--- config.mk ---
export PLATFORM = asap7
export DESIGN_NAME = pipeline_ctrl
export DESIGN_NICKNAME = d
export VERILOG_FILES = /design/src/rtl/pipeline_ctrl.sv
export SDC_FILE = /design/constraint.sdc
export NUM_CORES = 1
export LEC_CHECK = 0
export BUFFER_PORTS_ARGS = -buffer_cell BUFx3_ASAP7_75t_R
export CORE_UTILIZATION = 45
export CORNER = BC
export DETAILED_ROUTE_END_ITERATION = 8
export PLACE_DENSITY = 0.88
export SYNTH_ARGS = -nofsm -noshare
export SYNTH_HDL_FRONTEND = slang
export SYNTH_SLANG_ARGS = --single-unit
--- constraint.sdc ---
# times in ps, capacitances in fF
create_clock -name clk -period 230 [get_ports clk]
set_clock_uncertainty 20 [all_clocks]
set_input_delay 46 -clock clk [delete_from_list [all_inputs] [get_ports clk]]
set_output_delay 46 -clock clk [all_outputs]
set_load 1 [all_outputs]
--- src/rtl/pipeline_ctrl.sv ---
// pipeline_ctrl: hazard and memory-wait control for a 4-stage in-order pipeline.
// Produces PC/pipeline-register stall, hold and flush controls from branch,
// load-use and data-memory handshake events. Optional build macro
// PIPECTRL_MEM_TIMEOUT_EN adds a bounded memory wait with a sticky error flag.
module pipeline_ctrl #(
  parameter logic [3:0]  LOAD_OP  = 4'hC,
  parameter logic [3:0]  STORE_OP = 4'hD,
  parameter int unsigned TIMEOUT  = 15
) (
  input  logic       clk,
  input  logic       reset,
  input  logic       ifid_valid,
  input  logic [1:0] ifid_ra,
  input  logic [1:0] ifid_rb,
  input  logic       idex_valid,
  input  logic [3:0] idex_opcode,
  input  logic [1:0] idex_ra,
  input  logic       exmem_valid,
  input  logic [3:0] exmem_opcode,
  input  logic       branch_taken,
  input  logic       mem_ready,
  output logic       stall_pc,
  output logic       stall_ifid,
  output logic       hold_idex,
  output logic       hold_exmem,
  output logic       flush_ifid,
  output logic       flush_idex,
  output logic       flush_exmem,
  output logic       mem_req,
  output logic [1:0] state,
  output logic [7:0] stall_cnt,
  output logic       mem_err
);

  typedef enum logic [1:0] {
    RUN      = 2'b00,
    MEM_WAIT = 2'b01
  } state_t;

  state_t state_q;
  state_t state_d;

  logic mem_op;
  logic mem_stall;
  logic load_use;
  logic timeout;

  assign mem_op    = exmem_valid && ((exmem_opcode == LOAD_OP) || (exmem_opcode == STORE_OP));
  assign mem_stall = mem_req && !mem_ready;
  assign load_use  = idex_valid && (idex_opcode == LOAD_OP) && ifid_valid &&
                     ((idex_ra == ifid_ra) || (idex_ra == ifid_rb));
  assign state     = state_q;

`ifdef PIPECTRL_MEM_TIMEOUT_EN
  logic [3:0] wait_cnt;
  logic       mem_err_q;

  // Wait counter: held at zero outside MEM_WAIT so it starts clean on every entry.
  // It reads k-1 during the k-th wait cycle, so the timeout fires on wait cycle TIMEOUT.
  always_ff @(posedge clk) begin
    if (reset || state_q != MEM_WAIT) begin
      wait_cnt <= '0;
    end else if (!mem_ready) begin
      wait_cnt <= wait_cnt + 4'd1;
    end
  end

  assign timeout = (state_q == MEM_WAIT) && !mem_ready && (wait_cnt == 4'(TIMEOUT - 1));

  // Sticky timeout error, cleared only by reset.
  always_ff @(posedge clk) begin
    if (reset) begin
      mem_err_q <= 1'b0;
    end else if (timeout) begin
      mem_err_q <= 1'b1;
    end
  end

  assign mem_err = mem_err_q;
`else
  assign timeout = 1'b0;
  assign mem_err = 1'b0;
`endif

  // State register; reset abandons any outstanding memory access.
  always_ff @(posedge clk) begin
    if (reset) begin
      state_q <= RUN;
    end else begin
      state_q <= state_d;
    end
  end

  // Next-state logic; unused encodings recover to RUN.
  always_comb begin
    state_d = RUN;
    case (state_q)
      RUN:      state_d = mem_stall ? MEM_WAIT : RUN;
      MEM_WAIT: state_d = (mem_ready || timeout) ? RUN : MEM_WAIT;
      default:  state_d = RUN;
    endcase
  end

  // Control outputs, priority: reset > timeout > mem_stall > branch > load-use.
  always_comb begin
    mem_req     = (state_q == MEM_WAIT) ? 1'b1 : mem_op;
    stall_pc    = 1'b0;
    stall_ifid  = 1'b0;
    hold_idex   = 1'b0;
    hold_exmem  = 1'b0;
    flush_ifid  = 1'b0;
    flush_idex  = 1'b0;
    flush_exmem = 1'b0;
    if (reset) begin
      mem_req     = 1'b0;
      flush_ifid  = 1'b1;
      flush_idex  = 1'b1;
      flush_exmem = 1'b1;
    end else if (timeout) begin
      flush_exmem = 1'b1;
    end else if (mem_stall) begin
      stall_pc   = 1'b1;
      stall_ifid = 1'b1;
      hold_idex  = 1'b1;
      hold_exmem = 1'b1;
    end else if (branch_taken) begin
      flush_ifid = 1'b1;
      flush_idex = 1'b1;
    end else if (load_use) begin
      stall_pc   = 1'b1;
      stall_ifid = 1'b1;
      flush_idex = 1'b1;
    end
  end

  // Stall statistics: count cycles the PC is held, saturating at all-ones.
  always_ff @(posedge clk) begin
    if (reset) begin
      stall_cnt <= '0;
    end else if (stall_pc && stall_cnt != '1) begin
      stall_cnt <= stall_cnt + 8'd1;
    end
  end

endmodule

# After elaboration in Yosys (flattened, before gate mapping)
# Cells that the tools add are included.
# totals
register_bits	10
in_bits	21
out_inout_bits	19
word_cells	38
# op_classes
muxes	18
n_addsub	1
n_eq_ne	7
n_reduce_logical	10
# ops
op	count
two-way mux 1 bit	17
equality test 4 bit, second input constant	3
adder 8 x 1 -> 8 bit, second input constant	1
inequality test 8 bit, second input constant	1
logical AND 1 bit	6
equality test 2 bit	2
equality test 2 x 1 -> 1 bit, second input constant	1
logical NOT 2 bit	1
logical OR 1 bit	2
one-hot mux 1 bit (2 select lines)	1
logical NOT 1 bit	1

# Longest topological paths before layout
# Gate-level depths: netlist (run 1).
# logic_depth
depth_word	9
depth_mapped	7
mapped_depth_nobuf	6

# Least setup slack after synthesis (run 1)
# Ideal clock, no wire load.
# synth_path
path_type	input port to output port
start	input reset
end	output stall_pc
path_slack_ps	19.6
required_time_ps	164.0
path_buffers	2
cell_stages	6
arrival_ps	144.4
cell_sequence	BUFx6f NOR2x2 AND5x2 AOI22x1 INVx2 BUFx2
# synth_via
elab_chain_len	4
# synth_lines
item	line	rtl
from (decl)	11	input logic reset,
two-way mux 1 bit	114	if (reset) begin
logical AND 1 bit	49	assign mem_stall = mem_req && !mem_ready;
two-way mux 1 bit	-	
two-way mux 1 bit (*)	-	
to (decl)	22	output logic stall_pc,
# Mark *: on every way between the ends. The rest lies on a longest branch, timed or not.

# Worst setup path after layout (run 1)
# layout_path
start	input idex_ra[1]
end	output stall_pc
# layout_via
elab_chain_len	7
elab_cells_between_ends	8
classes_between	eq/ne (2); mux (4); reduce/logical (2)
# layout_lines
item	line	rtl
from (decl)	17	input logic [1:0] idex_ra,
equality test 2 bit	51	((idex_ra == ifid_ra) || (idex_ra == ifid_rb));
logical OR 1 bit (*)	51	
logical AND 1 bit (*)	50	assign load_use = idex_valid && (idex_opcode == LOAD_OP) && ifid_valid &&
two-way mux 1 bit (*)	129	end else if (load_use) begin
two-way mux 1 bit (*)	126	end else if (branch_taken) begin
two-way mux 1 bit (*)	121	end else if (mem_stall) begin
two-way mux 1 bit (*)	114	
# Marks and branches as above.

==> results of run 1 <==
worst paths after layout:
kind / end / slack [ps]
max: stall_pc / 12
min: state[0] / 17
max reg2reg: stall_cnt[5] / 38
min reg2reg: stall_cnt[7] / 20
cell type report:
type	instances	area [µm²]
clock buffers	4	0.2916
fillers	108	6.182
inverters	13	0.5832
multi-input cells	48	5.482
flip-flops and latches	9	2.624
well taps	32	0.9331
tie cells	2	0.08748
repair buffers	39	3.412
flip-flops by register name, summed over array words and instances (netlist names):
register,flops
stall_cnt,8
state,1
worst reg2reg max path, stage delays in order, from the launching register on:
cell      delay, ps
DFFHQNx1         47
OR4x1            39
NOR2x1           25
OR3x1            23
OR3x1            15
AND3x1           17
cells in the final DEF, fill, tap and decap left out, types with 3 or more instances in the layout:
cell	n
OR3x1	7
OR4x1	3
INVx1	12
OAI21x1	3
BUFx3	39
NOR2x1	6
BUFx2	4
XNOR2x2	4
AND2x2	4
DFFHQNx1	9
per-layer routing:
metal | global-route usage | vias to the layer above | routed length, µm
M4 | 0.04257 | 21 | 32
M2 | 0.09461 | 394 | 55
M7 | 0 | - | 0
M3 | 0.1275 | 72 | 98
M6 | 0 | 0 | 0
M1 | - | 328 | -
M5 | 0.03753 | 0 | 14
kinds of logic after synthesis:
kind of cell    Yosys count  share of synthesized area
flops                     9                     0.2795
simple gates             28                     0.2966
xor+xnor                  4                    0.06832
other cells               1                   0.004658
buf+inv                  20                     0.1320
compound gates           16                     0.2189
Yosys cell counts:
cell	n	area [µm²]
AND3x2	1	0.1021
NAND2x1	2	0.1750
TIELOx1	1	0.04374
AND5x2	1	0.2916
DFFHQNx1	9	2.624
XNOR2x2	4	0.6415
INVx2	1	0.05832
OR4x1	3	0.3062
BUFx6f	2	0.2916
AO22x1	1	0.1312
AOI22x1	1	0.1458
AOI211x1	2	0.3499
NOR2x1	6	0.5249
NOR2x2	1	0.1458
OR3x1	7	0.6124
OAI21x1	3	0.3499
INVx1	12	0.5249
OA21x2	2	0.2041
AND4x1	1	0.1021
BUFx2	5	0.3645
AOI21x1	2	0.2333
AND2x2	4	0.3499
OA211x2	2	0.2333
AO21x1	2	0.1750
AO31x2	1	0.2333
AND3x1	2	0.1750
power groups by stage:
stage               Combinational [mW]  Sequential, mW  Clock [mW]
finish                          0.0296          0.0594      0.0453
global route                    0.0306          0.0594      0.0482
CTS                             0.0297          0.0594      0.0451
detailed placement              0.0297          0.0614           0
global placement                0.0291          0.0614           0
floorplan                       0.0158          0.0615           0
stage by stage:
stage | utilization | area (µm²) | power, mW | hold slack [ps] | cells
2_1_floorplan | - | 9.433 | 0.07732 | 17.58 | 79
3_3_place_gp | 0.6696 | 13.12 | 0.09053 | 19.35 | 143
3_5_place_dp | 0.6696 | 13.12 | 0.09108 | 19.54 | 143
4_1_cts | 0.6845 | 13.41 | 0.1343 | 16.83 | 147
5_1_grt | 0.6845 | 13.41 | 0.1382 | 16.20 | 147
6_report | 0.6845 | 13.41 | 0.1343 | 16.80 | 147
==> results.rst, run 1 <==
.. list-table::
   :header-rows: 1

   * - Metric
     - Value
   * - RSZ-0062 raised after global routing
     - false
   * - Setup TNS
     - 0 ps
   * - Startpoint of the most critical hold path
     - mem_ready
   * - Worst endpoint required time
     - roughly 160 ps
   * - Fmax achieved
     - 4.577 GHz
   * - Fraction of the cycle the final worst path needs
     - 0.9499
   * - Logic depth of the worst register-to-register path
     - 5
   * - Clock-pin slew on the worst setup and hold paths
     - approximately 15 ps
   * - Placeable core area
     - ~20 µm²
   * - Outcome
     - finished clean
   * - Number of buffer cells added on primary ports
     - 36
   * - Final wirelength
     - about 200 µm
   * - Post-cts resize count
     - 0
   * - NumNets Final
     - approximately 140
   * - TritonCTS clock tree
     - built
   * - Number of distinct standard cells referenced by the synthesized netlist
     - 26
   * - Sw Ratio
     - 0.2526
   * - Switching Power
     - 33.92 µW
   * - Latest clock arrival within the worst-skew pair
     - just under 30 ps
   * - Post-CTS setup buffer count
     - 0
   * - Number of max-capacitance violations reported
     - 0
   * - Vias after detailed routing
     - 815
   * - Actual transition at the worst max-transition pin
     - roughly 39 ps
   * - Number of stages on the worst setup path
     - 6
   * - Reg-to-Reg Start
     - stall_cnt[2]
   * - Overall die width
     - approximately 6.6 µm
   * - Worst slack at placement
     - around 12 ps
   * - Worst hold-check path type
     - in -> reg
   * - Total buffers and inverters traversed by the critical path
     - 3
   * - Period minus WS final
     - ~220 ps
   * - Synth Cell Area
     - 9.390 µm²
   * - Largest voltage drop on the vdd net
     - between 0.003 and 0.004 V
   * - Maximum number of pins on one net before global-route repair
     - 12
   * - Average cell area after synthesis
     - 0.1204 µm²
   * - Fin. Hold Viols
     - 0
   * - Worst Slack Setup Final
     - 11.52 ps
   * - Clk network pwr share
     - 0.337
   * - CP max stage cell
     - AO22x1
   * - Total of endpoints with negative setup slack in the final report
     - 0
   * - Root Driver
     - BUFx2
   * - Syn-to-layout area delta
     - 42.85%
   * - Cts bufs inserted
     - 3
   * - Number of ports placed on the die boundary
     - 40
   * - Pins Over Slew Limit
     - 0
   * - Fraction of final layout cells sized beyond drive strength 1
     - 0.5217
   * - Count of synthesis-stage warnings from yosys
     - 1
   * - Largest fanout on the critical path
     - 6
   * - Worst rel slew slack
     - 0.8790
   * - Drt via density
     - between 5 and 6
   * - Area enclosed by the die boundary
     - about 43 µm²
   * - Critical setup path kind
     - in -> out
   * - Remaining global-route overflow
     - 0
   * - Type of element launching the critical path
     - input port
   * - Bufs on Longest Clock Path
     - 2
   * - Antenna cell count
     - 0
   * - Initial DRC count
     - 2
   * - Vert. Die Dim
     - roughly 6.6 µm
   * - # clock sinks
     - 9
   * - Top cell by count, worst path
     - BUFx3
   * - Critical Path, Cell by Cell
     - BUFx3 -> XNOR2x2 -> AO22x1 -> AOI22x1 -> INVx2 -> BUFx3
   * - Number of instances on the worst hold path
     - 3
   * - Global-route usage over all layers
     - 0.06133
   * - Effective utilization at floorplan
     - 0.4792
   * - Number of standard cells after synthesis
     - between 70 and 80
   * - Comb power frac
     - 0.220
   * - ANT nets after route
     - 0
   * - Number of global-route vias before repair
     - about 860
   * - Avg WL per Cell
     - approximately 1.4 µm
   * - Clock H-tree levels
     - 1
   * - Fraction of the yosys area taken by sequential cells
     - 0.2795
   * - Type of element capturing the critical path
     - output port
   * - Start point of the critical path
     - idex_ra[1]
   * - Placer's final routability congestion estimate
     - roughly 0.5
   * - Count of state elements after synthesis
     - 9
   * - First-pass GRT wire length
     - between 300 and 400 µm
   * - Site Rows
     - 16
   * - CTS hold repair buffers
     - 0
   * - Worst path top cell family by delay
     - buffers and inverters
   * - Power share of the sequential group
     - 0.443
   * - Leakage dissipation
     - 8.822 nW
   * - DRC
     - 0
   * - Crit path largest cell delay
     - 24 ps
   * - Power density over the cells
     - roughly 10000 nW/µm²
   * - Internal portion of total power
     - roughly 100 µW
   * - DP HPWL
     - between 150 and 200 µm
   * - Arrival @ worst endpoint
     - approximately 150 ps
   * - DRT Pass-1 Iters
     - 2
(Power assumes the default switching activity.)
==> run 2, diff against run 1 <==
--- a/config.mk
+++ b/config.mk
@@ -6,6 +6,7 @@
 export NUM_CORES = 1
 export LEC_CHECK = 0
 export BUFFER_PORTS_ARGS = -buffer_cell BUFx3_ASAP7_75t_R
+export CAP_MARGIN = 20
 export CORE_UTILIZATION = 45
 export CORNER = BC
 export DETAILED_ROUTE_END_ITERATION = 8
==> constraint.sdc (replaced) <==
# times in ps, capacitances in fF
create_clock -name clk -period 230 [get_ports clk]
set_clock_uncertainty 20 [all_clocks]
set_input_delay 11.5 -clock clk [delete_from_list [all_inputs] [get_ports clk]]
set_output_delay 11.5 -clock clk [all_outputs]
set_load 1 [all_outputs]
==> results.rst, run 2 (synthesized netlist as in run 1, its figures left out) <==
.. list-table::
   :header-rows: 1

   * - Metric
     - Value
   * - Arrival @ worst endpoint
     - 195 ps (+42 ps)
   * - Worst endpoint required time
     - 233 ps (+69 ps)
   * - Fraction of the cycle the final worst path needs
     - 0.8354 (-0.1145)
   * - WL M4
     - 25 µm (-22%)
   * - Leakage dissipation
     - 9.295 nW (+5.4%)
   * - # clock sinks
     - 9 (unchanged)
   * - Worst reg2reg path endpoint
     - stall_cnt[5]
   * - Number of buffer cells added on primary ports
     - 36 (unchanged)
   * - Actual transition at the worst max-transition pin
     - 37.08 ps (-1.633 ps)
   * - Top cell by count, worst path
     - OR3x1
   * - Clock H-tree levels
     - 1 (unchanged)
   * - Root Driver
     - BUFx2
   * - Syn-to-layout area delta
     - 49.06%
   * - First-pass GRT wire length
     - 332 µm (+1.2%)
   * - NumNets Final
     - 143 (+4.4%)
   * - Bufs on Longest Clock Path
     - 2 (unchanged)
   * - Worst Hold Path EP
     - state[0]
   * - Placeable core area
     - 19.60 µm² (unchanged)
   * - Outcome
     - finished clean
   * - Avg WL per Cell
     - 1.301 µm (-4.9%)
   * - Critical Path, Cell by Cell
     - OR4x1 -> NOR2x1 -> OR3x1 -> OR3x1 -> AND3x1
   * - Design Power
     - 159.9 µW (+19%)
   * - Worst hold-check path type
     - in -> reg
   * - Fin. Hold Viols
     - 0 (unchanged)
   * - DRC
     - 0 (unchanged)
   * - Initial DRC count
     - 11 (+9)
   * - Filler instances
     - 98 (-9.3%)
   * - Fraction of final layout cells sized beyond drive strength 1
     - 0.5455 (+0.02372)
   * - Latest clock arrival within the worst-skew pair
     - 30 ps (about the same)
   * - Clock-pin slew on the worst setup and hold paths
     - 15 ps (about the same)
   * - Pins Over Slew Limit
     - 0 (unchanged)
   * - Total buffers and inverters traversed by the critical path
     - 0 (-3)
   * - Startpoint of the most critical hold path
     - exmem_opcode[2]
   * - Wl on M2
     - 66 µm (+20%)
   * - Worst path top cell family by delay
     - simple AND/OR/NAND/NOR gates
   * - Number of instances on the worst hold path
     - 4 (+1)
   * - Worst setup slack for register-to-register paths
     - 38 ps (about the same)
   * - Antenna cell count
     - 0 (unchanged)
   * - Reg-to-Reg Start
     - stall_cnt[2]
   * - Largest voltage drop on the vdd net
     - 0.005787 V (+53%)
   * - Drt via density
     - 5.484 (-1.1%)
   * - Number of max-capacitance violations reported
     - 0 (unchanged)
   * - Worst rel slew slack
     - 0.8841 (+0.005104)
   * - Fmax achieved
     - 5.205 GHz (+14%)
   * - ANT nets after route
     - 0 (unchanged)
   * - Number of global-route vias before repair
     - 832 (-2.7%)
   * - Vert. Die Dim
     - 6.567 µm (unchanged)
   * - Maximum number of pins on one net before global-route repair
     - 12 (unchanged)
   * - Placer's final routability congestion estimate
     - 0.4996 (-0.18%)
   * - Site Rows
     - 16 (unchanged)
   * - Number of flip-flops under the largest register name
     - 8 (unchanged)
   * - Most common library cell in the layout ignoring fill and taps
     - BUFx3
   * - Overall die width
     - 6.567 µm (unchanged)
   * - Power density over the cells
     - 11420 nW/µm² (+14%)
   * - Critical setup path kind
     - reg -> reg
   * - Setup TNS
     - 0 ps (unchanged)
   * - Effective utilization at floorplan
     - 0.4792 (unchanged)
   * - Logic depth of the worst register-to-register path
     - 5 (unchanged)
   * - Total of endpoints with negative setup slack in the final report
     - 0 (unchanged)
   * - Period minus WS final
     - 192.1 ps (-26.33 ps)
   * - Number of ports placed on the die boundary
     - 40 (unchanged)
   * - Final wirelength
     - 199 µm (-1.0%)
   * - CP max stage cell
     - DFFHQNx1
   * - DP HPWL
     - 166.2 µm (-6.9%)
   * - Vias after detailed routing
     - 839 (+2.9%)
   * - Largest fanout on the critical path
     - 6 (unchanged)
   * - Type of element capturing the critical path
     - register
   * - Cts bufs inserted
     - 3 (unchanged)
   * - DRT Pass-1 Iters
     - 2 (unchanged)
   * - Remaining global-route overflow
     - 0 (unchanged)
   * - Type of element launching the critical path
     - register
   * - RSZ-0062 raised after global routing
     - false
   * - Area enclosed by the die boundary
     - 43.13 µm² (unchanged)
   * - Biggest register
     - stall_cnt
   * - Crit path largest cell delay
     - 47 ps (+22 ps)
   * - M3 Routed Length
     - 93 µm (-5.1%)
   * - Global-route usage over all layers
     - 0.06114 (-0.0001828)
   * - TritonCTS clock tree
     - built
   * - Top library cells by usage in the layout, fill and taps aside
     - 38 x BUFx3, 12 x INVx1, 10 x BUFx2
==> run 2: worst register-to-register path: cells and delay by family (launching register included) <==
| kind | cells | stage delay (ps) |
|---|---|---|
| simple gates | 5 | 120 |
| flops | 1 | 47 |
==> run 2: how the worst max path moves through the flow <==
stage | endpoint | startpoint | depth (start not counted) | slack [ps]
floorplan | stall_cnt[5] | stall_cnt[0] | 5 | 39
global placement | stall_cnt[5] | stall_cnt[2] | 5 | 37
detailed placement | stall_cnt[5] | stall_cnt[2] | 5 | 34
CTS | stall_cnt[5] | stall_cnt[2] | 5 | 40
global route | stall_cnt[5] | stall_cnt[2] | 5 | 35
finish | stall_cnt[5] | stall_cnt[2] | 5 | 38
==> run 2: per-stage QoR <==
step	hold slack [ps]	utilization	cell area, µm²	cells	worst slack, ps
2_1_floorplan	-1.039	-	9.433	79	38.78
3_3_place_gp	5.814	0.6652	13.03	142	36.88
3_5_place_dp	6.143	0.6652	13.03	142	34.28
4_1_cts	0.2511	0.7106	13.92	152	39.70
5_1_grt	1.819	0.7143	14.00	153	35.35
6_report	2.653	0.7143	14.00	153	37.86
==> run 2: layout make-up <==
type                            count  area (µm²)  share of cell area
Clock buffer                        4      0.4520             0.03229
Timing Repair Buffer               45       3.835              0.2740
Sequential cell                     9       2.624              0.1875
Multi-Input combinational cell     48       5.482              0.3917
Tie cell                            2     0.08748            0.006250
Inverter                           13      0.5832             0.04167
Tap cell                           32      0.9331             0.06667
==> run 2: routing by layer <==
metal,up-vias,part of all wire,GRT usage
M1,340,-,-
M2,423,0.33,0.1087
M3,55,0.47,0.1169
M4,21,0.13,0.03762
M5,0,0.065,0.03955
M6,0,0,0
M7,-,0,0
==> run 2: what timing repair did <==
action	CTS	global route
gates resized for setup	0	0
hold endpoints to repair	7	1
setup buffers	0	0
hold buffers	6	1
==> run 2: power breakdown <==
group | leakage (nW) | internal (mW) | switching [mW]
sequential | 1.48 | 0.0593 | 0.000109
combinational | 7.45 | 0.0191 | 0.0118
clock | 0.359 | 0.0465 | 0.0231
==> run 3, diff against run 2 <==
==> constraint.sdc (replaced) <==
# times in ps, capacitances in fF
create_clock -name clk -period 180 [get_ports clk]
set_clock_uncertainty 20 [all_clocks]
set_input_delay 9 -clock clk [delete_from_list [all_inputs] [get_ports clk]]
set_output_delay 9 -clock clk [all_outputs]
set_load 1 [all_outputs]
==> results.rst, run 3 (synthesized netlist as in run 1, its figures left out) <==
.. list-table::
   :header-rows: 1

   * - Metric
     - Value
   * - M2 Track Usage GR
     - 0.1061 (-0.002556)
   * - Overall die width
     - 6.567 µm (unchanged)
   * - Placeable core area
     - 19.60 µm² (unchanged)
   * - Fin. Hold Viols
     - 0 (unchanged)
   * - Remaining global-route overflow
     - 0 (unchanged)
   * - Fraction of the cycle the final worst path needs
     - 0.9827
   * - Drt via density
     - 5.440 (-0.79%)
   * - Fmax achieved
     - approximately 5.7 GHz
   * - Fraction of final layout cells sized beyond drive strength 1
     - 0.6029 (+0.05749)
   * - Number of global-route vias before repair
     - 962 (+16%)
   * - Total of endpoints with negative setup slack in the final report
     - 0 (unchanged)
   * - Worst rel slew slack
     - 0.9009 (+0.01678)
   * - RSZ-0062 raised after global routing
     - true
   * - Type of element launching the critical path
     - register
   * - Largest voltage drop on the vdd net
     - 0.005588 V (-3.4%)
   * - Actual transition at the worst max-transition pin
     - 31.71 ps (-5.371 ps)
   * - Number of ports placed on the die boundary
     - 40 (unchanged)
   * - Leakage dissipation
     - 11.27 nW (+21%)
   * - Most crowded layer after global routing
     - M3
   * - Clock H-tree levels
     - 1 (unchanged)
   * - Outcome
     - finished clean
   * - First-pass GRT wire length
     - 371 µm (+12%)
   * - Startpoint of the most critical hold path
     - exmem_opcode[2]
   * - Largest fanout on the critical path
     - 4 (-2)
   * - Avg WL per Cell
     - 1.351 µm (+3.9%)
   * - Final std cells w/o fill
     - 168 (+9.8%)
   * - Worst Hold Path EP
     - state[0]
   * - Maximum number of pins on one net before global-route repair
     - 9 (-3)
   * - Clock-pin slew on the worst setup and hold paths
     - 13 ps (-2 ps)
   * - Core occupancy in the finished layout
     - 0.7805 (+0.06622)
   * - Reg-to-Reg Start
     - stall_cnt[3]
   * - DRC
     - 0 (unchanged)
   * - # clock sinks
     - 9 (unchanged)
   * - Type of element capturing the critical path
     - output port
   * - Antenna cell count
     - 0 (unchanged)
   * - Number of max-capacitance violations reported
     - 0 (unchanged)
   * - Placed Instances
     - 154 (+8.5%)
   * - NumNets Final
     - 158 (+10%)
   * - Cts bufs inserted
     - 3 (unchanged)
   * - Syn-to-layout area delta
     - 62.88%
   * - Biggest register
     - stall_cnt
   * - Power density over the cells
     - 11440 nW/µm² (+0.13%)
   * - Number of flip-flops under the largest register name
     - 8 (unchanged)
   * - Number of instances on the worst hold path
     - 4 (unchanged)
   * - DP HPWL
     - 184.2 µm (+11%)
   * - Arrival @ worst endpoint
     - 148 ps (-47 ps)
   * - Period minus WS final
     - 176.9 ps
   * - Global-route M4 utilization
     - 0.03960 (+0.001980)
   * - Area enclosed by the die boundary
     - 43.13 µm² (unchanged)
   * - Latest clock arrival within the worst-skew pair
     - 29 ps (about the same)
   * - Worst reg2reg path endpoint
     - stall_cnt[6]
   * - Worst endpoint required time
     - 151 ps (-82 ps)
   * - Logic depth of the worst register-to-register path
     - 4 (-1)
   * - Global-route track usage on M3
     - 0.1501 (+0.03318)
   * - TritonCTS clock tree
     - built
   * - Worst setup slack for register-to-register paths
     - 5 ps (-33 ps)
   * - Final wirelength
     - 227 µm (+14%)
   * - Effective utilization at floorplan
     - 0.4792 (unchanged)
   * - Critical setup path kind
     - reg -> out
   * - Vias after detailed routing
     - 914 (+8.9%)
   * - Most common library cell in the layout ignoring fill and taps
     - BUFx3
   * - Initial DRC count
     - 30 (+19)
   * - Root Driver
     - BUFx2
   * - Top library cells by usage in the layout, fill and taps aside
     - 54 x BUFx3, 12 x INVx1, 9 x BUFx2, 9 x DFFHQNx1, 7 x OR3x1
   * - ANT nets after route
     - 0 (unchanged)
   * - Global-route usage over all layers
     - 0.06960 (+0.008452)
   * - Number of buffer cells added on primary ports
     - 36 (unchanged)
   * - Pins Over Slew Limit
     - 0 (unchanged)
   * - Bufs on Longest Clock Path
     - 2 (unchanged)
   * - Vert. Die Dim
     - 6.567 µm (unchanged)
   * - DRT Pass-1 Iters
     - 2 (unchanged)
   * - Site Rows
     - 16 (unchanged)
   * - Worst hold-check path type
     - in -> reg
   * - Placer's final routability congestion estimate
     - 0.5020 (+0.48%)
-- run 3: changes by cell type in the layout (fill, tap and decap cells not counted) --
cell | previous run | this run
BUFx3 | 38 | 54
NOR2x2 | 1 | 2
BUFx12 | 1 | 0
BUFx2 | 10 | 9
NOR2x1 | 6 | 5
BUFx6f | 0 | 1
-- run 3: layout make-up --
cell class                 instances  area [µm²]
tie                                2     0.08748
fill                              96       4.301
multi-input combinational         48       5.540
tap                               32      0.9331
inverter                          13      0.5832
clock buffer                       4      0.2916
timing repair buffer              60       5.234
sequential                         9       2.624
-- run 3: where the power goes --
group          internal (mW)  total, mW  switching [mW]
combinational         0.0262     0.0420          0.0157
clock                 0.0294     0.0570          0.0276
sequential            0.0758     0.0760        0.000131
-- run 3: repair_timing --
action	in CTS	in global routing
hold endpoints to repair	4	0
setup endpoints to repair	2	8
pin swaps	2	1
hold buffers	5	0
resized for setup	0	1
setup buffers	3	2
-- run 3: stage by stage --
stage	worst slack, ps	hold WS (ps)	power, mW	setup TNS [ps]	cell area [µm²]
finish	3.117	2.591	0.1749	0	15.29
global route	-1.462	2.098	0.1798	-1.462	15.29
CTS	0.09823	1.186	0.1741	0	15.06
detailed placement	-4.648	12.44	0.1169	-13.27	14.08
global placement	-2.035	11.61	0.1163	-4.180	14.08
floorplan	-9.169	-3.539	0.09880	-26.06	9.433
-- run 3: per-layer routing --
layer  wire, µm  vias to the layer above
M5           17                        0
M7            0                        -
M4           30                       19
M1            -                      370
M6            0                        0
M2           68                      456
M3          110                       69
-- run 3: critical path: stages (launching register included) --
cell and delay (ps):
DFFHQNx1 36, INVx1 9, AO31x2 20, AOI22x1 15, INVx2 10, BUFx3 15, BUFx3 12
-- run 3: worst max path at each step --
stage / start / to / slack (ps) / cells past startpoint
6_report: state[0] / stall_ifid / 3 / 6
5_1_grt: state[0] / stall_ifid / -1 / 6
4_1_cts: stall_cnt[3] / stall_cnt[5] / 0.1 / 5
3_5_place_dp: stall_cnt[3] / stall_cnt[5] / -5 / 5
3_3_place_gp: stall_cnt[3] / stall_cnt[5] / -2 / 5
2_1_floorplan: stall_cnt[0] / stall_cnt[1] / -9 / 5
